The PDK used here is IHP SG13G2 with a modified .lib file: the timing, capacitance and power values were changed, while the .lef, .gds and wire RC files are unchanged. All results below are for the modified .lib, and differ from what the original PDK gives.

--- config.mk ---
export PLATFORM = ihp-sg13g2
export DESIGN_NAME = mcu_ctrl_rot
export DESIGN_NICKNAME = d
export VERILOG_FILES = /design/src/rtl/mcu_ctrl_rot_pkg.sv /design/src/rtl/mcu_ring_ptr.sv /design/src/rtl/mcu_ctrl_rot.sv
export SDC_FILE = /design/constraint.sdc
export NUM_CORES = 1
export LEC_CHECK = 0
export ABC_CLOCK_PERIOD_IN_PS = 900
export BUFFER_PORTS_ARGS = -buffer_cell sg13g2_buf_2
export CAP_MARGIN = 10
export CORE_AREA = 18 18 81 84
export CTS_CLUSTER_DIAMETER = 60
export DETAILED_ROUTE_END_ITERATION = 6
export DIE_AREA = 0 0 99 102
export LIB_FILES = /design/modified/sg13g2_stdcell_typ_1p20V_25C.lib
export PLACE_DENSITY_LB_ADDON = 0.05
export SLEW_MARGIN = 10
export SYNTH_ARGS = -nofsm -noshare
export SYNTH_HDL_FRONTEND = slang
export SYNTH_HIERARCHICAL = 1
export SYNTH_SLANG_ARGS = --single-unit
--- constraint.sdc ---
create_clock -name clk -period 0.9 [get_ports clk]
set_input_delay 0.135 -clock clk [delete_from_list [all_inputs] [get_ports clk]]
set_output_delay 0.135 -clock clk [all_outputs]
set_load 0.01 [all_outputs]
--- src/rtl/mcu_ctrl_rot_pkg.sv ---
// mcu_ctrl_rot_pkg: shared state encoding and pointer-width helper for the bank-ring controller
package mcu_ctrl_rot_pkg;
    typedef enum logic [1:0] {
        FILL   = 2'd0,
        READY  = 2'd1,
        PROC   = 2'd2,
        REFILL = 2'd3
    } state_t;
    function automatic int clog2min1(input int n);
        return (n > 1) ? $clog2(n) : 1;
    endfunction
endpackage

--- src/rtl/mcu_ring_ptr.sv ---
// mcu_ring_ptr: (base + off) mod BANKS with one-hot decode
//   base : current ring position, < BANKS
//   off  : offset, at most 2*BANKS so base + off < 3*BANKS
//   ptr  : reduced ring position
//   oh   : one-hot decode of ptr
module mcu_ring_ptr #(
    parameter int BANKS = 4,
    parameter int PW    = 2,
    parameter int XW    = 4
) (
    input  logic [PW-1:0]    base,
    input  logic [XW-1:0]    off,
    output logic [PW-1:0]    ptr,
    output logic [BANKS-1:0] oh
);
    localparam logic [XW-1:0] NB = XW'(BANKS);
    logic [XW-1:0] s0, s1, s2;
    // The sum stays below 3*BANKS, so two conditional subtractions fully reduce it.
    always_comb begin
        s0  = XW'(base) + off;
        s1  = (s0 >= NB) ? s0 - NB : s0;
        s2  = (s1 >= NB) ? s1 - NB : s1;
        ptr = s2[PW-1:0];
        oh  = BANKS'(1) << s2;
    end
endmodule

--- src/rtl/mcu_ctrl_rot.sv ---
// mcu_ctrl_rot: bank-ring fill/process/refill sequencer for the convolution datapath
//   clk, rst (async, active-low)
//   i_chblk : block into the enabled bank complete (pulse)
//   i_sop   : convolver start request (level)
//   i_eop   : convolver finished current window (level)
//   i_last  : current window is the last of the frame (with i_eop)
//   o_we    : one-hot bank write enable or zero
//   o_state, o_substate, o_rd_base : FSM state, blocks loaded this phase, read-window base
//   o_done  : end-of-frame pulse; o_err : sticky protocol error
module mcu_ctrl_rot
    import mcu_ctrl_rot_pkg::*;
#(
    parameter int KERNEL = 3,
    parameter int STRIDE = 1,
    parameter int BANKS  = 4
) (
    input  logic                          clk,
    input  logic                          rst,
    input  logic                          i_chblk,
    input  logic                          i_sop,
    input  logic                          i_eop,
    input  logic                          i_last,
    output logic [BANKS-1:0]              o_we,
    output logic [1:0]                    o_state,
    output logic [$clog2(KERNEL+1)-1:0]   o_substate,
    output logic [clog2min1(BANKS)-1:0]   o_rd_base,
    output logic                          o_done,
    output logic                          o_err
);
    localparam int SW = $clog2(KERNEL + 1);
    localparam int PW = clog2min1(BANKS);
    localparam int XW = PW + 2;
    localparam bit PREFETCH = BANKS >= KERNEL + STRIDE;
    localparam logic [SW-1:0] K_LAST = SW'(KERNEL - 1);
    localparam logic [SW-1:0] S_FULL = SW'(STRIDE);
    localparam logic [SW-1:0] S_LAST = SW'(STRIDE - 1);
    state_t st;
    logic [SW-1:0] sub, sub_n;
    logic [PW-1:0] wp_base, wp_ptr, adv_ptr;
    logic [XW-1:0] wp_off;
    logic [BANKS-1:0] wp_oh, adv_oh;
    logic pf_ok, unused_ok;
    assign o_state    = st;
    assign o_substate = sub;
    always_comb begin
        pf_ok   = PREFETCH && (sub < S_FULL);
        // A chblk coincident with eop is counted before the eop is evaluated.
        sub_n   = (i_chblk && pf_ok) ? sub + 1'b1 : sub;
        wp_base = (st == FILL) ? '0 : o_rd_base;
        wp_off  = (st == FILL) ? XW'(sub) : XW'(KERNEL) + XW'(sub);
        o_we    = (st == FILL || st == REFILL || (st == PROC && pf_ok)) ? wp_oh : '0;
    end
    mcu_ring_ptr #(.BANKS(BANKS), .PW(PW), .XW(XW)) u_wp (
        .base(wp_base), .off(wp_off), .ptr(wp_ptr), .oh(wp_oh)
    );
    mcu_ring_ptr #(.BANKS(BANKS), .PW(PW), .XW(XW)) u_adv (
        .base(o_rd_base), .off(XW'(STRIDE)), .ptr(adv_ptr), .oh(adv_oh)
    );
    assign unused_ok = ^{wp_ptr, adv_oh};
    always_ff @(posedge clk or negedge rst) begin
        if (!rst) begin
            st        <= FILL;
            sub       <= '0;
            o_rd_base <= '0;
            o_done    <= 1'b0;
            o_err     <= 1'b0;
        end else begin
            o_done <= 1'b0;
            case (st)
                FILL: begin
                    if (i_sop) o_err <= 1'b1;
                    if (i_chblk) begin
                        sub <= (sub == K_LAST) ? '0 : sub + 1'b1;
                        if (sub == K_LAST) st <= READY;
                    end
                end
                READY: begin
                    if (i_chblk) o_err <= 1'b1;
                    if (i_sop) st <= PROC;
                end
                PROC: begin
                    if (i_chblk && !pf_ok) o_err <= 1'b1;
                    sub <= sub_n;
                    // Every eop leaves PROC, so it acts exactly once per entry.
                    if (i_eop) begin
                        if (i_last) begin
                            o_rd_base <= '0;
                            sub       <= '0;
                            o_done    <= 1'b1;
                            st        <= FILL;
                        end else if (sub_n == S_FULL) begin
                            o_rd_base <= adv_ptr;
                            sub       <= '0;
                            st        <= READY;
                        end else begin
                            st <= REFILL;
                        end
                    end
                end
                REFILL: begin
                    if (i_sop) o_err <= 1'b1;
                    if (i_chblk) begin
                        sub <= (sub == S_LAST) ? '0 : sub + 1'b1;
                        if (sub == S_LAST) begin
                            o_rd_base <= adv_ptr;
                            st        <= READY;
                        end
                    end
                end
            endcase
        end
    end
endmodule

--- ihp-sg13g2_excerpts/config.mk ---
# Excerpt of ihp-sg13g2/config.mk
# The design's config.mk overrides what is set with ?=.
export DONT_USE_CELLS += \
sg13g2_lgcp_1 \
sg13g2_sighold \
sg13g2_slgcp_1 \
sg13g2_dfrbp_2
export IO_PLACER_V ?= Metal2
export IO_PLACER_H ?= Metal3
export MIN_ROUTING_LAYER    ?= Metal2
export MAX_ROUTING_LAYER    ?= Metal5
--- ihp-sg13g2_excerpts/tech.lef ---
# Excerpt of ihp-sg13g2/lef/sg13g2_tech.lef
LAYER Metal1
  TYPE ROUTING ;
  DIRECTION HORIZONTAL ;
  PITCH 0.42 ;
  WIDTH 0.16 ;
END Metal1
LAYER Metal2
  TYPE ROUTING ;
  DIRECTION VERTICAL ;
  PITCH 0.48 ;
  WIDTH 0.20 ;
END Metal2
LAYER Metal3
  TYPE ROUTING ;
  DIRECTION HORIZONTAL ;
  PITCH 0.42 ;
  WIDTH 0.20 ;
END Metal3
LAYER Metal4
  TYPE ROUTING ;
  DIRECTION VERTICAL ;
  PITCH 0.48 ;
  WIDTH 0.20 ;
END Metal4
LAYER Metal5
  TYPE ROUTING ;
  DIRECTION HORIZONTAL ;
  PITCH 0.42 ;
  WIDTH 0.20 ;
END Metal5
# Excerpt of ihp-sg13g2/lef/sg13g2_stdcell.lef
SITE CoreSite
  CLASS CORE ;
  SIZE 0.48 BY 3.78 ;
END CoreSite
--- ihp-sg13g2_excerpts/setRC.tcl ---
# Excerpt of ihp-sg13g2/setRC.tcl
# kohm/um and pF/um, for estimates until the routed wires are extracted.
set_layer_rc -layer Metal2 -resistance 2.53519E-03 -capacitance 1.69121E-04
set_layer_rc -layer Metal3 -resistance 1.54329E-03 -capacitance 1.82832E-04
set_layer_rc -layer Metal4 -resistance 6.31424E-04 -capacitance 1.66454E-04
set_layer_rc -layer Metal5 -resistance 6.84051E-04 -capacitance 8.57431E-05
set_wire_rc -signal -resistance 2.07259E-03 -capacitance 1.73072E-04
set_wire_rc -clock -resistance 2.48603E-03 -capacitance 1.44812E-04
--- ihp-sg13g2_excerpts/modified/cells.lib ---
/* modified .lib: these are not the original PDK's values */
/* An excerpt, not the whole library; the values are the modified ones that the flow read. It holds,
   for a selection of cell families, the type with the most total area after synthesis (run 1). It
   also covers part of the worst setup path after synthesis (run 1). Some of that path's arcs have
   their delay table, with only the index points near the path's slews and loads. Where several
   tables fit an arc's edges, the slowest sets its delay; tables that set no delay on this path are
   left out. Further tables are examples, with their first few index points only. Other cells,
   attributes and tables are omitted. */
/* /design/modified/sg13g2_stdcell_typ_1p20V_25C.lib (modified) */
library (sg13g2_stdcell_typ_1p20V_25C) {
  delay_model : table_lookup;
  capacitive_load_unit (1,pf);
  leakage_power_unit : "1pW";
  time_unit : "1ns";
  voltage_unit : "1V";
  nom_voltage : 1.2;
  power_lut_template (POWER_7x7ds1) {
    variable_1 : input_transition_time;
    variable_2 : total_output_net_capacitance;
  }
  lu_table_template (TIMING_DELAY_7x7ds1) {
    variable_1 : input_net_transition;
    variable_2 : total_output_net_capacitance;
  }
  power_lut_template (passive_POWER_7x1ds1) {
    variable_1 : input_transition_time;
  }
  cell (sg13g2_a21oi_1) {
    area : 9.072;
    cell_leakage_power : 127.069;
    pin (Y) {
      direction : "output";
      function : "!((A1*A2)+B1)";
    }
    pin (A1) {
      direction : "input";
      capacitance : 0.00247141;
    }
    pin (A2) {
      direction : "input";
      capacitance : 0.00250058;
    }
    pin (B1) {
      direction : "input";
      capacitance : 0.0023602;
    }
  }
  cell (sg13g2_a22oi_1) {
    area : 10.8486;
    pin (Y) {
      direction : "output";
      function : "!((A1*A2)+(B1*B2))";
      timing () {
        related_pin : "A1";
        timing_sense : negative_unate;
        timing_type : combinational;
        when : "(A2 * B1)";
        cell_fall (TIMING_DELAY_7x7ds1) {
          index_1 ("0.0186, 0.0966, 0.174");
          index_2 ("0.001, 0.0234");
          values ( \
            "0.0324768, 0.101959", \
            "0.0555429, 0.132648", \
            "0.0704207, 0.159957" \
          );
        }
      }
    }
    pin (A1) {
      direction : "input";
      capacitance : 0.00254496;
    }
    pin (A2) {
      direction : "input";
      capacitance : 0.00253847;
    }
    pin (B1) {
      direction : "input";
      capacitance : 0.00249105;
    }
    pin (B2) {
      direction : "input";
      capacitance : 0.00247262;
    }
  }
  cell (sg13g2_and2_1) {
    area : 9.072;
    cell_leakage_power : 156.875;
    pin (X) {
      direction : "output";
      function : "(A*B)";
      timing () {
        related_pin : "A";
        timing_sense : positive_unate;
        timing_type : combinational;
        cell_rise (TIMING_DELAY_7x7ds1) {
          index_1 ("0.0186, 0.0966");
          index_2 ("0.001, 0.0234");
          values ( \
            "0.0444193, 0.0905049", \
            "0.0659864, 0.112724" \
          );
        }
      }
      internal_power () {
        related_pin : "B";
        rise_power (POWER_7x7ds1) {
          index_1 ("0.0186, 0.0966");
          index_2 ("0.001, 0.0234, 0.039");
          values ( \
            "0.00572132, 0.006016, 0.00601772", \
            "0.00554082, 0.0058046, 0.00587514" \
          );
        }
      }
    }
    pin (A) {
      direction : "input";
      capacitance : 0.00213575;
    }
    pin (B) {
      direction : "input";
      capacitance : 0.00213034;
    }
  }
  cell (sg13g2_buf_16) {
    area : 45.36;
    cell_leakage_power : 1454.66;
    pin (X) {
      direction : "output";
      function : "A";
    }
    pin (A) {
      direction : "input";
      capacitance : 0.0155154;
    }
  }
  cell (sg13g2_buf_8) {
    area : 23.5872;
    pin (X) {
      direction : "output";
      function : "A";
      timing () {
        related_pin : "A";
        timing_sense : positive_unate;
        timing_type : combinational;
        cell_fall (TIMING_DELAY_7x7ds1) {
          index_1 ("0.0186, 0.0966, 0.174");
          index_2 ("0.001, 0.1872, 0.312");
          values ( \
            "0.0504326, 0.102867, 0.131442", \
            "0.0801584, 0.133561, 0.162183", \
            "0.0999496, 0.155083, 0.183718" \
          );
        }
      }
    }
    pin (A) {
      direction : "input";
      capacitance : 0.00779486;
    }
  }
  cell (sg13g2_dfrbpq_1) {
    area : 48.9888;
    cell_leakage_power : 1061.87;
    pin (Q) {
      direction : "output";
      function : "IQ";
      timing () {
        related_pin : "CLK";
        timing_sense : non_unate;
        timing_type : rising_edge;
        cell_fall (TIMING_DELAY_7x7ds1) {
          index_1 ("0.0186, 0.0966, 0.174");
          index_2 ("0.001, 0.0234, 0.039");
          values ( \
            "0.132685, 0.179841, 0.209609", \
            "0.165029, 0.212294, 0.242179", \
            "0.186772, 0.234012, 0.263864" \
          );
        }
      }
    }
    pin (CLK) {
      direction : "input";
      capacitance : 0.00210496;
      internal_power () {
        rise_power (passive_POWER_7x1ds1) {
          index_1 ("0.0186, 0.0966, 0.174");
          values ( \
            "0.0111573, 0.0107671, 0.0107938" \
          );
        }
      }
    }
    pin (D) {
      direction : "input";
      capacitance : 0.00107891;
    }
    pin (RESET_B) {
      direction : "input";
      capacitance : 0.00386586;
    }
    ff (IQ,IQN) {
      clear : "RESET_B'";
      clocked_on : "CLK";
      next_state : "D";
    }
  }
  cell (sg13g2_inv_1) {
    area : 5.4432;
    cell_leakage_power : 81.2741;
    pin (Y) {
      direction : "output";
      function : "!(A)";
      timing () {
        related_pin : "A";
        timing_sense : negative_unate;
        timing_type : combinational;
        cell_rise (TIMING_DELAY_7x7ds1) {
          index_1 ("0.0186, 0.0966");
          index_2 ("0.001, 0.0234, 0.039");
          values ( \
            "0.0162461, 0.0670686, 0.101228", \
            "0.0314684, 0.100629, 0.13615" \
          );
        }
      }
    }
    pin (A) {
      direction : "input";
      capacitance : 0.00289612;
    }
  }
  cell (sg13g2_mux2_1) {
    area : 18.144;
    cell_leakage_power : 236.485;
    pin (X) {
      direction : "output";
      function : "(!S*A0)+(S*A1)";
      timing () {
        related_pin : "A0";
        timing_sense : positive_unate;
        timing_type : combinational;
        cell_rise (TIMING_DELAY_7x7ds1) {
          index_1 ("0.0186, 0.0966, 0.174");
          index_2 ("0.001, 0.0234, 0.039");
          values ( \
            "0.0583219, 0.110455, 0.143224", \
            "0.0845385, 0.136917, 0.169757", \
            "0.102379, 0.155416, 0.188362" \
          );
        }
      }
    }
    pin (A0) {
      direction : "input";
      capacitance : 0.00191858;
    }
    pin (A1) {
      direction : "input";
      capacitance : 0.00199038;
    }
    pin (S) {
      direction : "input";
      capacitance : 0.00348471;
    }
  }
  cell (sg13g2_nand4_1) {
    area : 10.8864;
    cell_leakage_power : 169.408;
    pin (Y) {
      direction : "output";
      function : "!(A*B*C*D)";
      timing () {
        related_pin : "A";
        timing_sense : negative_unate;
        timing_type : combinational;
        cell_rise (TIMING_DELAY_7x7ds1) {
          index_1 ("0.0186, 0.0966, 0.174");
          index_2 ("0.001, 0.0234");
          values ( \
            "0.0226212, 0.0753245", \
            "0.043596, 0.111218", \
            "0.0540094, 0.139842" \
          );
        }
      }
    }
    pin (A) {
      direction : "input";
      capacitance : 0.0019523;
    }
    pin (B) {
      direction : "input";
      capacitance : 0.00204703;
    }
    pin (C) {
      direction : "input";
      capacitance : 0.00205977;
    }
    pin (D) {
      direction : "input";
      capacitance : 0.00203955;
    }
  }
  cell (sg13g2_nor2_1) {
    area : 7.2576;
    cell_leakage_power : 174.139;
    pin (Y) {
      direction : "output";
      function : "!(A+B)";
      timing () {
        related_pin : "A";
        timing_sense : negative_unate;
        timing_type : combinational;
        cell_rise (TIMING_DELAY_7x7ds1) {
          index_1 ("0.0186, 0.0966");
          index_2 ("0.001, 0.0234");
          values ( \
            "0.0348168, 0.143521", \
            "0.0544568, 0.169353" \
          );
        }
      }
    }
    pin (A) {
      direction : "input";
      capacitance : 0.00279743;
    }
    pin (B) {
      direction : "input";
      capacitance : 0.00268554;
    }
  }
  cell (sg13g2_o21ai_1) {
    area : 9.072;
    cell_leakage_power : 131.706;
    pin (Y) {
      direction : "output";
      function : "!((A1+A2)*B1)";
      timing () {
        related_pin : "A2";
        timing_sense : negative_unate;
        timing_type : combinational;
        cell_rise (TIMING_DELAY_7x7ds1) {
          index_1 ("0.0186, 0.0966");
          index_2 ("0.001, 0.0234");
          values ( \
            "0.0391841, 0.144964", \
            "0.0588913, 0.168835" \
          );
        }
      }
    }
    pin (A1) {
      direction : "input";
      capacitance : 0.00286582;
    }
    pin (A2) {
      direction : "input";
      capacitance : 0.00283951;
    }
    pin (B1) {
      direction : "input";
      capacitance : 0.00272819;
    }
  }
  cell (sg13g2_or2_2) {
    area : 10.8864;
    cell_leakage_power : 174.844;
    pin (X) {
      direction : "output";
      function : "(A+B)";
      timing () {
        related_pin : "A";
        timing_sense : positive_unate;
        timing_type : combinational;
        cell_rise (TIMING_DELAY_7x7ds1) {
          index_1 ("0.0186, 0.0966, 0.174");
          index_2 ("0.001, 0.0468, 0.078");
          values ( \
            "0.0372833, 0.0773847, 0.101831", \
            "0.0605483, 0.10108, 0.125517", \
            "0.0764411, 0.118173, 0.142569" \
          );
        }
      }
    }
    pin (A) {
      direction : "input";
      capacitance : 0.00184207;
    }
    pin (B) {
      direction : "input";
      capacitance : 0.00171272;
    }
  }
  cell (sg13g2_tiehi) {
    area : 7.2576;
    cell_leakage_power : 72.002;
    pin (L_HI) {
      direction : "output";
      function : "1";
    }
  }
  cell (sg13g2_xor2_1) {
    area : 14.5152;
    cell_leakage_power : 249.503;
    pin (X) {
      direction : "output";
      function : "(A^B)";
      timing () {
        related_pin : "B";
        timing_sense : positive_unate;
        timing_type : combinational;
        when : "!A";
        cell_rise (TIMING_DELAY_7x7ds1) {
          index_1 ("0.0186, 0.0966, 0.174");
          index_2 ("0.001, 0.0234");
          values ( \
            "0.038178, 0.103707", \
            "0.0541498, 0.120786", \
            "0.0650087, 0.131684" \
          );
        }
      }
      timing () {
        related_pin : "B";
        timing_sense : non_unate;
        timing_type : combinational;
        cell_rise (TIMING_DELAY_7x7ds1) {
          index_1 ("0.0186, 0.0966");
          index_2 ("0.001, 0.0234, 0.039");
          values ( \
            "0.0256959, 0.0933897, 0.139382", \
            "0.0391212, 0.109802, 0.156022" \
          );
        }
      }
      internal_power () {
        related_pin : "B";
        rise_power (POWER_7x7ds1) {
          index_1 ("0.0186, 0.0966, 0.174");
          index_2 ("0.001, 0.0234, 0.039");
          values ( \
            "0.00697626, 0.00656519, 0.00635268", \
            "0.00629211, 0.0062376, 0.0061003", \
            "0.0061393, 0.00616009, 0.00605932" \
          );
        }
      }
    }
    pin (A) {
      direction : "input";
      capacitance : 0.00540055;
    }
    pin (B) {
      direction : "input";
      capacitance : 0.00482747;
    }
  }
}
(results with the modified .lib)
After elaboration in Yosys (flattened, before gate mapping)
Cells that the tools add are included.
- word-level logic and storage cells: 87
- input bits: 6
- output and inout bits: 12
- register bits after elaboration: 8
- equality and inequality tests: 15
- reductions and logical operators: 15
- muxes and demuxes: 38
- shift operators: 1
- add/subtract/negate cells: 8
- $lt $le $gt $ge: 5
- operators by type and width (operator ; count):
    2-bit two-way mux ; 23
    4-bit by 3-bit greater-or-equal comparator with 1-bit output (second input constant) ; 4
    4-bit two-way mux ; 4
    4-bit by 3-bit subtractor with 4-bit output (second input constant) ; 3
    2-bit != test (second input constant) ; 5
    2-bit by 1-bit != test with 1-bit output (second input constant) ; 4
    2-bit case mux with 4 select lines ; 1
    2-bit equality test (second input constant) ; 3
    1-bit two-way mux ; 6
    2-bit case mux with 3 select lines ; 1
    3-bit AND reduction ; 2
    6-bit AND reduction ; 1
    5-bit AND reduction ; 1
    2-bit by 3-bit adder with 4-bit output ; 1
    2-bit by 1-bit equality test with 1-bit output (second input constant) ; 2
    2-bit logical NOT ; 2
    2-bit case mux with 2 select lines ; 1
    1-bit by 4-bit << shifter with 4-bit output (first input constant) ; 1
    2-bit by 1-bit adder with 3-bit output (second input constant) ; 1
    2-bit by 2-bit adder with 3-bit output (first input constant) ; 1
    1-bit logical AND ; 3
    3-bit two-way mux ; 1
    3-bit by 2-bit != test with 1-bit output (second input constant) ; 1
    1-bit case mux with 3 select lines ; 1
    8 further kinds ; 9

Logic depth before layout (Yosys ltp)
Gate-level depths: netlist (run 1).
- depth after elaboration: 9
- depth in mapped cells: 8
- depth with buffers taken out: 7

Cells and area by module
Netlist (run 1), hierarchy kept.
- modules (own cells, without submodules) (module ; seq. area each (µm²) ; instances ; cells an instance ; area each (µm²)):
    mcu_ctrl_rot ; 391.9 ; 1 ; 83 ; 1179.3
    mcu_ring_ptr ; 0.0 ; 2 ; 20 ; 205.0

Least setup slack after synthesis (run 1)
OpenSTA, ideal clock, no wires.
- kind: register to output
- start: register st[0], in the netlist o_state[0]
- end: output port o_we[2]
- setup slack: 0.055 ns
- buffers on the path: 1
- cell stages (with the launch flop): 9
- required time: 0.765 ns
- arrival: 0.710 ns
- path through: dfrbpq_1 buf_8 nor2_1 nor2_1 xor2_1 xor2_1 a22oi_1 o21ai_1 and2_1
- longest elaborated chain between the ends: 9
- elaborated cells on any way between the ends: 17
- classes of those cells: 3 x add/sub; 2 x order compare; 2 x eq/ne; 1 x shift; 5 x mux; 4 x reduce/logical
- ends and longest elaborated chain (what ; line ; text):
    start, declared ; mcu_ctrl_rot.sv:37 ; state_t st;
    start signal, assigned ; mcu_ctrl_rot.sv:62 ; st <= FILL;
    start signal, assigned ; mcu_ctrl_rot.sv:74 ; if (sub == K_LAST) st <= READY;
    start signal, assigned ; mcu_ctrl_rot.sv:79 ; if (i_sop) st <= PROC;
    2-bit logical NOT (*) ; mcu_ctrl_rot.sv:50 ; wp_off = (st == FILL) ? XW'(sub) : XW'(KERNEL) + XW'(sub);
    3-bit two-way mux (*) ; mcu_ctrl_rot.sv:50 ;
    net wp_off[1] ; mcu_ctrl_rot.sv:40 ; logic [XW-1:0] wp_off;
    2-bit by 3-bit adder with 4-bit output (*) ; mcu_ring_ptr.sv:20 ; s0 = XW'(base) + off;
    4-bit by 3-bit subtractor with 4-bit output / 4-bit by 3-bit greater-or-equal comparator with 1-bit output (equally long branches) ; mcu_ring_ptr.sv:21 ; s1 = (s0 >= NB) ? s0 - NB : s0;
    4-bit two-way mux (*) ; mcu_ring_ptr.sv:21 ;
    4-bit by 3-bit subtractor with 4-bit output / 4-bit by 3-bit greater-or-equal comparator with 1-bit output (equally long branches) ; mcu_ring_ptr.sv:22 ; s2 = (s1 >= NB) ? s1 - NB : s1;
    4-bit two-way mux (*) ; mcu_ring_ptr.sv:22 ;
    1-bit by 4-bit << shifter with 4-bit output (*) ; mcu_ring_ptr.sv:24 ; oh = BANKS'(1) << s2;
    net wp_oh[2] ; mcu_ctrl_rot.sv:41 ; logic [BANKS-1:0] wp_oh, adv_oh;
    4-bit two-way mux (*) ; mcu_ctrl_rot.sv:51 ; o_we = (st == FILL || st == REFILL || (st == PROC && pf_ok)) ? wp_oh : '0;
    end, declared ; mcu_ctrl_rot.sv:23 ; output logic [BANKS-1:0] o_we,
The timed path passes the listed nets; every way through them passes the cells marked *.

Worst setup path in the final report (run 1)
Same ends and word-level chain as after synthesis.

Cells and area after synthesis (run 1), for the excerpt's cell types
- cells by type (cell type ; count ; area (µm²)):
    dfrbpq_1 ; 8 ; 391.9
    xor2_1 ; 9 ; 130.6
    and2_1 ; 12 ; 108.9
    nor2_1 ; 13 ; 94.3
    nand4_1 ; 8 ; 87.1
    a21oi_1 ; 8 ; 72.6
    o21ai_1 ; 8 ; 72.6
    buf_16 ; 1 ; 45.4
    a22oi_1 ; 4 ; 43.4
    buf_8 ; 1 ; 23.6
    mux2_1 ; 1 ; 18.1
    inv_1 ; 2 ; 10.9
    or2_2 ; 1 ; 10.9
    tiehi ; 1 ; 7.3
    other types (16) ; 46 ; 471.7
    all cells ; 123 ; 1589.3

Cell delays on the worst setup path before layout (run 1)
OpenSTA, ideal clock, no wires.
- kind: register to output
- launch clock arrival: 0.0000 ns
- arcs (cell type ; pins ; edge in and out ; input transition (ns) ; load capacitance (pF) ; arc delay (ns) ; arrival at the output (ns)):
    dfrbpq_1 ; CLK->Q ; rise->fall ; 0.0000 ; 0.0177 ; 0.1600 ; 0.1600
    buf_8 ; A->X ; fall->fall ; 0.0536 ; 0.0313 ; 0.0724 ; 0.2324
    nor2_1 ; A->Y ; fall->rise ; 0.0227 ; 0.0158 ; 0.1080 ; 0.3404
    nor2_1 ; B->Y ; rise->fall ; 0.1262 ; 0.0048 ; 0.0513 ; 0.3917
    xor2_1 ; B->X ; fall->rise ; 0.0349 ; 0.0119 ; 0.0617 ; 0.4534
    xor2_1 ; B->X ; rise->rise ; 0.0646 ; 0.0132 ; 0.0836 ; 0.5371
    a22oi_1 ; A1->Y ; rise->fall ; 0.0726 ; 0.0027 ; 0.0541 ; 0.5911
    o21ai_1 ; A2->Y ; fall->rise ; 0.0376 ; 0.0021 ; 0.0494 ; 0.6406
    and2_1 ; A->X ; rise->rise ; 0.0409 ; 0.0100 ; 0.0692 ; 0.7097
- arrival: 0.7097 ns
- required time: 0.7650 ns
- setup slack: 0.0553 ns

(results with the modified .lib)
==> results of run 1 <==
==> cell usage in the layout (no fill, tap or decap) <==
master,count
or2_2,1
a22oi_1,3
tiehi,2
xor2_1,7
nand2b_1,6
mux2_1,1
tielo,4
nor2_1,8
and2_1,11
xnor2_1,1
nand2_1,4
nor2b_1,3
a21o_1,1
inv_1,2
nor3_1,2
nor4_2,1
nand3_1,7
dfrbpq_1,8
nand4_1,6
buf_1,15
nand3b_1,3
buf_2,20
o21ai_1,7
nand2b_2,1
nor3_2,1
nor2b_2,5
or2_1,1
a21oi_1,7
nor2_2,3
==> stage by stage <==
| stage | power (mW) | instance area, um^2 | cells |
|---|---|---|---|
| floorplan | 1.965 | 1452 | 110 |
| global placement | 2.356 | 1598 | 134 |
| detailed placement | 2.357 | 1598 | 134 |
| CTS | 2.523 | 1655 | 140 |
| global route | 2.798 | 1666 | 141 |
| finish | 2.526 | 1666 | 141 |
==> layer usage <==
metal	vias to the layer above	global-route usage (%)	routed length, um
Metal1	434	-	-
Metal2	327	9.920	1488
Metal3	16	6.057	1147
Metal4	0	0	57
Metal5	-	0	0
==> state kept, by name, indices dropped and copies added, names as in the netlist <==
| name | flops |
|---|---|
| o_rd_base | 2 |
| o_state | 2 |
| o_substate | 2 |
| o_done | 1 |
| o_err | 1 |
==> layout make-up <==
| type | instances | share of cell area [%] |
|---|---|---|
| tie cells | 6 | 2.614 |
| inverters | 2 | 0.6536 |
| repair buffers | 32 | 15.80 |
| clock buffers | 3 | 1.634 |
| flip-flops and latches | 8 | 23.53 |
| multi-input cells | 90 | 55.77 |
==> worst max path at each step <==
stage / cells after the start / slack, ns / startpoint / end
3_3_place_gp: 8 / 0.06 / o_state[0] / o_we[2]
4_1_cts: 8 / -0.004 / o_state[1] / o_we[2]
5_1_grt: 8 / -0.09 / o_state[0] / o_we[2]
6_report: 8 / 0.008 / o_state[0] / o_we[2]
2_1_floorplan: 8 / 0.08 / o_state[0] / o_we[2]
3_5_place_dp: 8 / 0.05 / o_state[0] / o_we[2]
==> power by group through the flow <==
stage          Combinational, mW  Sequential (mW)  Clock, mW
6_report                    1.72            0.691      0.114
5_1_grt                     1.96            0.700      0.142
4_1_cts                     1.71            0.691      0.120
3_5_place_dp                1.67            0.692          0
3_3_place_gp                1.66            0.692          0
2_1_floorplan               1.21            0.754          0
==> worst register-to-register path: stages, from the launching register on <==
cell and delay, ns:
dfrbpq_1 0.16, buf_1 0.05, buf_1 0.07, buf_1 0.13, nor2b_2 0.14, a22oi_1 0.06, nand3_1 0.04, nand4_1 0.06
==> repair_timing <==
item	4_1_cts	5_1_grt
setup buffers	3	1
setup endpoints to repair	4	4
hold buffers	0	0
pin swaps	1	4
resized for setup	2	1
==> summary.md, run 1 <==
| Metric | Value |
|---|---|
| Run status | `completed` |
| Critical path startpoint category | `flop` |
| Tightest Hold Check Type | `primary input to flop` |
| Crit path max-delay family | `simple AND/OR/NAND/NOR gates` |
| Setup Viol. Count Final | `0` |
| Core Area | `0.004010 mm^2` |
| Drt wl/cell | `19.10 um` |
| Syn Area/Cell | `13.42 um^2` |
| Antenna diodes | `0` |
| Min-delay src | `i_sop` |
| Placer Congestion | `0.4845` |
| RR Startpoint | `o_state[0]` |
| Proportion of layout cells with a drive suffix above 1 | `22.70%` |
| Clock transition at path regs | `0.03 ns` |
| Clock Latency Late Sink | `0.11 ns` |
| Post-route ant nets | `0` |
| Register share of total power | `27.4%` |
| Multi-input logic area | `929.0 um^2` |
| Worst rel slew slack | `94.54%` |
| Synth-to-layout area growth | `17.09%` |
| Number of port buffers | `17` |
| Path depth of the worst reg2reg path | `7` |
| Die X | `99 um` |
| Leak | `193.6 nW` |
| Final core utilization | `41.54%` |
| Taps Inserted | `0` |
| Pre-CTS WS | `0.05372 ns` |
| Die area | `0.01010 mm^2` |
| Crit path DAT | `0.76 ns` |
| Cell Int Power | `1.511 mW` |
| Crit-path slowest cell | `dfrbpq_1` |
| I/O pins | `18` |
| Worst Hold End | `o_err` |
| Clock tree root buffer cell | `buf_2` |
| CP Buf/Inv Count | `1` |
| Combinational share of power | `68.1%` |
| NumNets Final | `149` |
| Psw | `1.016 mW` |
| Period utilization | `99.08%` |
| FMAX | `1.121 GHz` |
| Vias in the first global route | `788` |
| RSZ-0062 raised after global routing | `true` |
| Pin count of the biggest net entering global routing | `9` |
| Max-fanout violation count | `0` |
| Vias | `777` |
| Worst reg-to-reg setup slack | `0.08 ns` |
| Minimum clock period | `0.8917 ns` |
| DRC violations left | `0` |
| Clock sinks | `8` |
| First drt pass iteration count | `4` |
| CP max FO | `4` |
| Fin. Hold Viols | `0` |
| Row cnt | `17` |
| Initial DRC Count | `35` |
| Worst Max-Slew Pin Slew | `0.1369 ns` |
| TritonCTS Buffers | `3` |
| GRT Util Overall | `3.901%` |
| Post-Syn Area | `0.001422 mm^2` |
| Largest stage delay, worst path | `0.15 ns` |
| # fillers | `269` |
| PnR worst setup slack | `0.008297 ns` |
| Hold Slack | `0.1667 ns` |
| Max Slew Vio Count | `0` |
| Net Sw Frac | `40.20%` |
| Power per cell area | `1517 mW/mm^2` |
| WHS Path Cells | `3` |
| Critical path class | `flop to output pin` |
| DRT Wirelength | `2693 um` |
| H-tree Lvls | `1` |
| Die Ht | `102 um` |
| Synth Warn # | `5` |
| FF+latch area | `391.9 um^2` |
| First-pass GRT wire length | `4536 um` |
| Overflow after GRT | `0` |
| Peak VDD IR | `10,400 uV` |
| Initial antenna violation count | `0` |
| Initial Utilization | `35.48%` |
| Clock share of power | `4.5%` |
| Critical path cell sequence | `nor2_2 > nor2_2 > xor2_1 > xor2_1 > a22oi_1 > o21ai_1 > and2_1 > buf_2` |
| Final HPWL from detailed placement | `2207 um` |
| Reg2reg end | `o_rd_base[0]` |
| Max_cap viols | `0` |
| CTS tree | `done` |
| Required @ worst endpoint | `0.76 ns` |
| Post-synthesis cell count | `106` |
| Crit. End Element | `output pin` |
| Total Neg Setup Slack | `0 ns` |
| Via density per instance | `5.511` |
| Clock skew | `0.0005860 ns` |
| CTS Buffer Depth | `2` |
(Power assumes the default switching activity.)
==> run 2: changes to the inputs <==
ABC_CLOCK_PERIOD_IN_PS = 1000   (was 900)
PLACE_DENSITY_LB_ADDON = unset   (was 0.05)
clock period = 1 ns   (was 0.9 ns; I/O delays follow)
(results with the modified .lib)
==> summary.md, run 2 (same netlist as run 1, synthesis figures left out) <==
| Metric | Value |
|---|---|
| Pin count of the biggest net entering global routing | `9` |
| CP max FO | `5` |
| I/O pins | `18` |
| Total power | `2.241 mW` |
| Final HPWL from detailed placement | `2229 um` |
| Clock tree root buffer cell | `buf_2` |
| Clock skew | `0.002444 ns` |
| Tightest Hold Check Type | `primary input to flop` |
| Power per cell area | `1385 mW/mm^2` |
| Initial Utilization | `35.48%` |
| Via density per instance | `5.918` |
| Clock Latency Late Sink | `0.11 ns` |
| Number of port buffers | `17` |
| Crit-path slowest cell | `dfrbpq_2` |
| Leak | `199.5 nW` |
| Initial DRC Count | `49` |
| Critical path cell sequence | `nor2_2 > buf_1 > nor2b_2 > xor2_1 > a22oi_1 > o21ai_1 > and2_1 > buf_2` |
| TritonCTS Buffers | `3` |
| NumNets Final | `142` |
| Die Ht | `102 um` |
| Cell area after layout | `0.001618 mm^2` |
| DRT Wirelength | `2729 um` |
| Min-delay src | `i_sop` |
| Run status | `completed` |
| Max_cap viols | `0` |
| Overflow after GRT | `0` |
| H-tree Lvls | `1` |
| Synth-to-layout area growth | `13.78%` |
| Core Area | `0.004010 mm^2` |
| Max Slew Vio Count | `0` |
| Worst Max-Slew Pin Slew | `0.1483 ns` |
| Worst rel slew slack | `94.09%` |
| Minimum clock period | `0.9514 ns` |
| Crit path DAT | `0.80 ns` |
| Commonest non-fill, non-tap cell in the layout | `buf_2` |
| Required @ worst endpoint | `0.85 ns` |
| Critical path class | `flop to output pin` |
| Antenna diodes | `0` |
| CTS Buffer Depth | `2` |
| Taps Inserted | `0` |
| Initial antenna violation count | `0` |
| Post-DP Area | `0.001562 mm^2` |
| Row cnt | `17` |
| Peak VDD IR | `6861 uV` |
| Fin. Hold Viols | `0` |
| Critical path startpoint category | `flop` |
| Drt wl/cell | `20.37 um` |
| Period utilization | `95.14%` |
| GRT Util Overall | `3.796%` |
| DRC violations left | `0` |
| Setup Viol. Count Final | `0` |
| Proportion of layout cells with a drive suffix above 1 | `25.37%` |
| Hold Slack | `0.1797 ns` |
| Vias | `793` |
| Crit. End Element | `output pin` |
| Clock sinks | `8` |
| FMAX | `1.051 GHz` |
| Die X | `99 um` |
| Multi-input logic area | `929.0 um^2` |
| RR Startpoint | `o_substate[0]` |
| Most frequent cells in the layout | `20 x buf_2, 11 x and2_1, 8 x nor2_1, 8 x buf_1` |
| First-pass GRT wire length | `4471 um` |
| Vias in the first global route | `786` |
| Placer Congestion | `0.4708` |
| Post-route ant nets | `0` |
| Die area | `0.01010 mm^2` |
| First drt pass iteration count | `4` |
| Crit. Startpoint | `o_state[1]` |
| CTS tree | `done` |
| FF+latch area | `395.5 um^2` |
| # fillers | `266` |
| Max-fanout violation count | `0` |
| RSZ-0062 raised after global routing | `true` |
| Clock transition at path regs | `0.03 ns` |
| Largest stage delay, worst path | `0.18 ns` |
| Total Neg Setup Slack | `0 ns` |
run 2: cell types whose count changed in the layout (fill, tap and decap cells not counted), sizes merged:
cell	previous run	this run
buf	35	28
run 2: area by class of cell:
class,count,share of cell area [%]
multi-input cells,90,57.40
flip-flops and latches,8,24.44
repair buffers,25,13.12
tie cells,6,2.691
clock buffers,3,1.682
inverters,2,0.6726
run 2: worst max-delay path, delay by kind of cell, from the launching register on:
kind / cells / cell delay (ns)
and+or+nand+nor: 3 / 0.19
DFF: 1 / 0.18
buffers and inverters: 2 / 0.13
AOI/OAI and AO/OA: 2 / 0.11
xor gates and xnor gates: 1 / 0.09
run 2: path summary, 6_finish.rpt:
| kind | cells after the start | end | slack, ns |
|---|---|---|---|
| worst min-delay path | 3 | o_err | 0.18 |
| worst min register to register | 2 | o_err | 0.23 |
| worst max-delay path | 8 | o_we[2] | 0.05 |
| worst max register to register | 5 | o_rd_base[1] | 0.26 |
| min in group asynchronous | 1 | o_done | 0.23 |
| max in group asynchronous | 1 | o_rd_base[0] | 0.75 |
run 2: per-stage QoR:
step	utilization (%)	setup WS (ns)	cells
6_report	40.36	0.04860	134
2_1_floorplan	-	0.1614	110
5_1_grt	40.36	-0.02777	134
3_3_place_gp	38.96	0.1207	129
4_1_cts	39.73	0.004710	132
3_5_place_dp	38.96	0.1012	129
run 2: report_power, final:
part           internal (mW)  switching (mW)  total, mW
Sequential             0.589          0.0804      0.670
Clock                 0.0430          0.0537     0.0969
Combinational          0.699           0.776       1.47
run 2: metal layers:
metal   part of all wire (%)  up-vias  GRT usage, %  routed length [um]
Metal3                    40       27         5.351                1103
Metal4                   3.9        0             0                 107
Metal1                     -      419             -                   -
Metal5                     0        -             0                   0
Metal2                    56      347         10.34                1518
run 2: what timing repair did:
| item | 4_1_cts | 5_1_grt |
|---|---|---|
| resized for setup | 1 | 4 |
| hold buffers | 0 | 0 |
| pin swaps | 0 | 3 |
| setup endpoints to repair | 3 | 4 |
| setup buffers | 0 | 2 |
==> run 3: changes to the inputs <==
CELL_PAD_IN_SITES_DETAIL_PLACEMENT = 0   (was unset)
CELL_PAD_IN_SITES_GLOBAL_PLACEMENT = 1   (was unset)
PLACE_DENSITY_LB_ADDON = 0.1   (was unset)
(results with the modified .lib)
==> summary.md, run 3 (same netlist as run 1, synthesis figures left out) <==
| Metric | Value |
|---|---|
| Drt wl/cell | `20.27 um` |
| Die X | `99 um` |
| Setup Viol. Count Final | `0` |
| Worst reg-to-reg setup slack | `0.26 ns` |
| Required @ worst endpoint | `0.85 ns` |
| NumNets Final | `147` |
| Register share of total power | `29.1%` |
| Post-route ant nets | `0` |
| Crit. End Element | `output pin` |
| Tightest Hold Check Type | `primary input to flop` |
| Crit-path slowest cell | `dfrbpq_2` |
| Peak VDD IR | `4808 uV` |
| RSZ-0062 raised after global routing | `true` |
| Fin. Hold Viols | `0` |
| FMAX | `1.034 GHz` |
| Worst Max-Slew Pin Slew | `0.1358 ns` |
| Most frequent cells in the layout | `21 x buf_2, 12 x buf_1, 11 x and2_1` |
| Hold Buf Count CTS | `0` |
| First-pass GRT wire length | `4752 um` |
| Path depth of the worst reg2reg path | `5` |
| PnR worst setup slack | `0.03313 ns` |
| Minimum clock period | `0.9669 ns` |
| Run status | `completed` |
| Commonest non-fill, non-tap cell in the layout | `buf_2` |
| Clock tree root buffer cell | `buf_2` |
| Largest stage delay, worst path | `0.17 ns` |
| First drt pass iteration count | `4` |
| Crit path DAT | `0.82 ns` |
| Max Slew Vio Count | `0` |
| Initial antenna violation count | `0` |
| Final HPWL from detailed placement | `2216 um` |
| GRT Util Overall | `4.172%` |
| Taps Inserted | `0` |
| Leak | `193.5 nW` |
| Critical path startpoint category | `flop` |
| CP max FO | `5` |
| Overflow after GRT | `0` |
| Max-fanout violation count | `0` |
| RR Startpoint | `o_substate[0]` |
| Core Area | `0.004010 mm^2` |
| Synth-to-layout area growth | `16.71%` |
| FF+latch area | `395.5 um^2` |
| Cell Int Power | `1.374 mW` |
| Row cnt | `17` |
| Via density per instance | `5.734` |
| Reg2reg end | `o_rd_base[0]` |
| CTS tree | `done` |
| Net Sw Frac | `40.47%` |
| I/O pins | `18` |
| Proportion of layout cells with a drive suffix above 1 | `25.90%` |
| Clock share of power | `4.2%` |
| Die Ht | `102 um` |
| Placer Congestion | `0.4735` |
| DRT Wirelength | `2817 um` |
| Worst Hold End | `o_err` |
| Critical path class | `flop to output pin` |
| Die area | `0.01010 mm^2` |
| Vias in the first global route | `847` |
| Combinational share of power | `66.8%` |
| Number of port buffers | `17` |
| Psw | `0.9342 mW` |
| H-tree Lvls | `1` |
| Antenna diodes | `0` |
| # fillers | `278` |
| Power per cell area | `1391 mW/mm^2` |
| DRC violations left | `0` |
| Critical path cell sequence | `nor2_2 > nor2_1 > xor2_1 > buf_2 > nor2_2 > nand3b_1 > nand3_1 > and2_1 > buf_2` |
| TritonCTS Buffers | `3` |
| Final core utilization | `41.40%` |
| Clock transition at path regs | `0.03 ns` |
| Vias | `797` |
| Worst rel slew slack | `94.59%` |
| Min-delay src | `i_sop` |
| Clock sinks | `8` |
| Multi-input logic area | `932.6 um^2` |
| WHS Path Cells | `3` |
| Pin count of the biggest net entering global routing | `9` |
| Clock Latency Late Sink | `0.11 ns` |
| Initial DRC Count | `30` |
| Period utilization | `96.69%` |
| Pre-CTS WS | `0.09683 ns` |
| Clock skew | `0.003666 ns` |
| CTS Buffer Depth | `2` |
| Initial Utilization | `35.48%` |
| Max_cap viols | `0` |
[run 3: timing repair]
action	in CTS	in global routing
pin swaps	0	2
setup buffers	0	7
setup endpoints to repair	4	4
resized for setup	1	5
[run 3: power by group through the flow]
| stage | clock (mW) | sequential (mW) | combinational [mW] |
|---|---|---|---|
| finish | 0.0968 | 0.671 | 1.54 |
| global route | 0.119 | 0.684 | 1.75 |
| global placement | 0 | 0.667 | 1.43 |
| detailed placement | 0 | 0.671 | 1.44 |
| floorplan | 0 | 0.679 | 1.09 |
| CTS | 0.102 | 0.671 | 1.45 |
[run 3: cell type report]
type / instances / share of cell area [%]
tie cells: 6 / 2.623
repair buffers: 30 / 15.08
inverters: 2 / 0.6557
clock buffers: 3 / 1.639
flip-flops and latches: 8 / 23.83
multi-input cells: 90 / 56.17
[run 3: worst max path at each step]
stage,from,depth (start not counted),slack [ns],to
finish,o_state[1],9,0.03,o_we[0]
global route,o_state[1],8,-0.04,o_we[2]
CTS,o_rd_base[1],6,0.003,o_we[2]
detailed placement,o_state[0],8,0.1,o_we[2]
global placement,o_state[0],8,0.11,o_we[2]
floorplan,o_state[0],8,0.16,o_we[2]
[run 3: routing by layer]
metal	global-route usage [%]	routed length (um)	vias to the layer above
Metal4	0	61	0
Metal3	6.392	1185	15
Metal2	10.72	1570	354
Metal5	0	0	-
Metal1	-	-	428
[run 3: worst max-delay path, delay by kind of cell, from the launching register on]
kind	cells	cell delay (ns)
XOR/XNOR	1	0.06
buffers and inverters	2	0.13
flip-flops	1	0.17
AND/OR/NAND/NOR	6	0.35
[run 3: stage by stage]
stage          power [mW]  cells  TNS (ns)  hold slack (ns)  cell area, um^2
3_3_place_gp        2.094    129         0           0.2218             1562
5_1_grt             2.549    139   -0.1381           0.1876             1660
6_report            2.309    139         0           0.1820             1660
4_1_cts             2.219    132         0           0.1776             1593
2_1_floorplan       1.769    110         0           0.2334             1452
3_5_place_dp        2.107    129         0           0.2248             1562
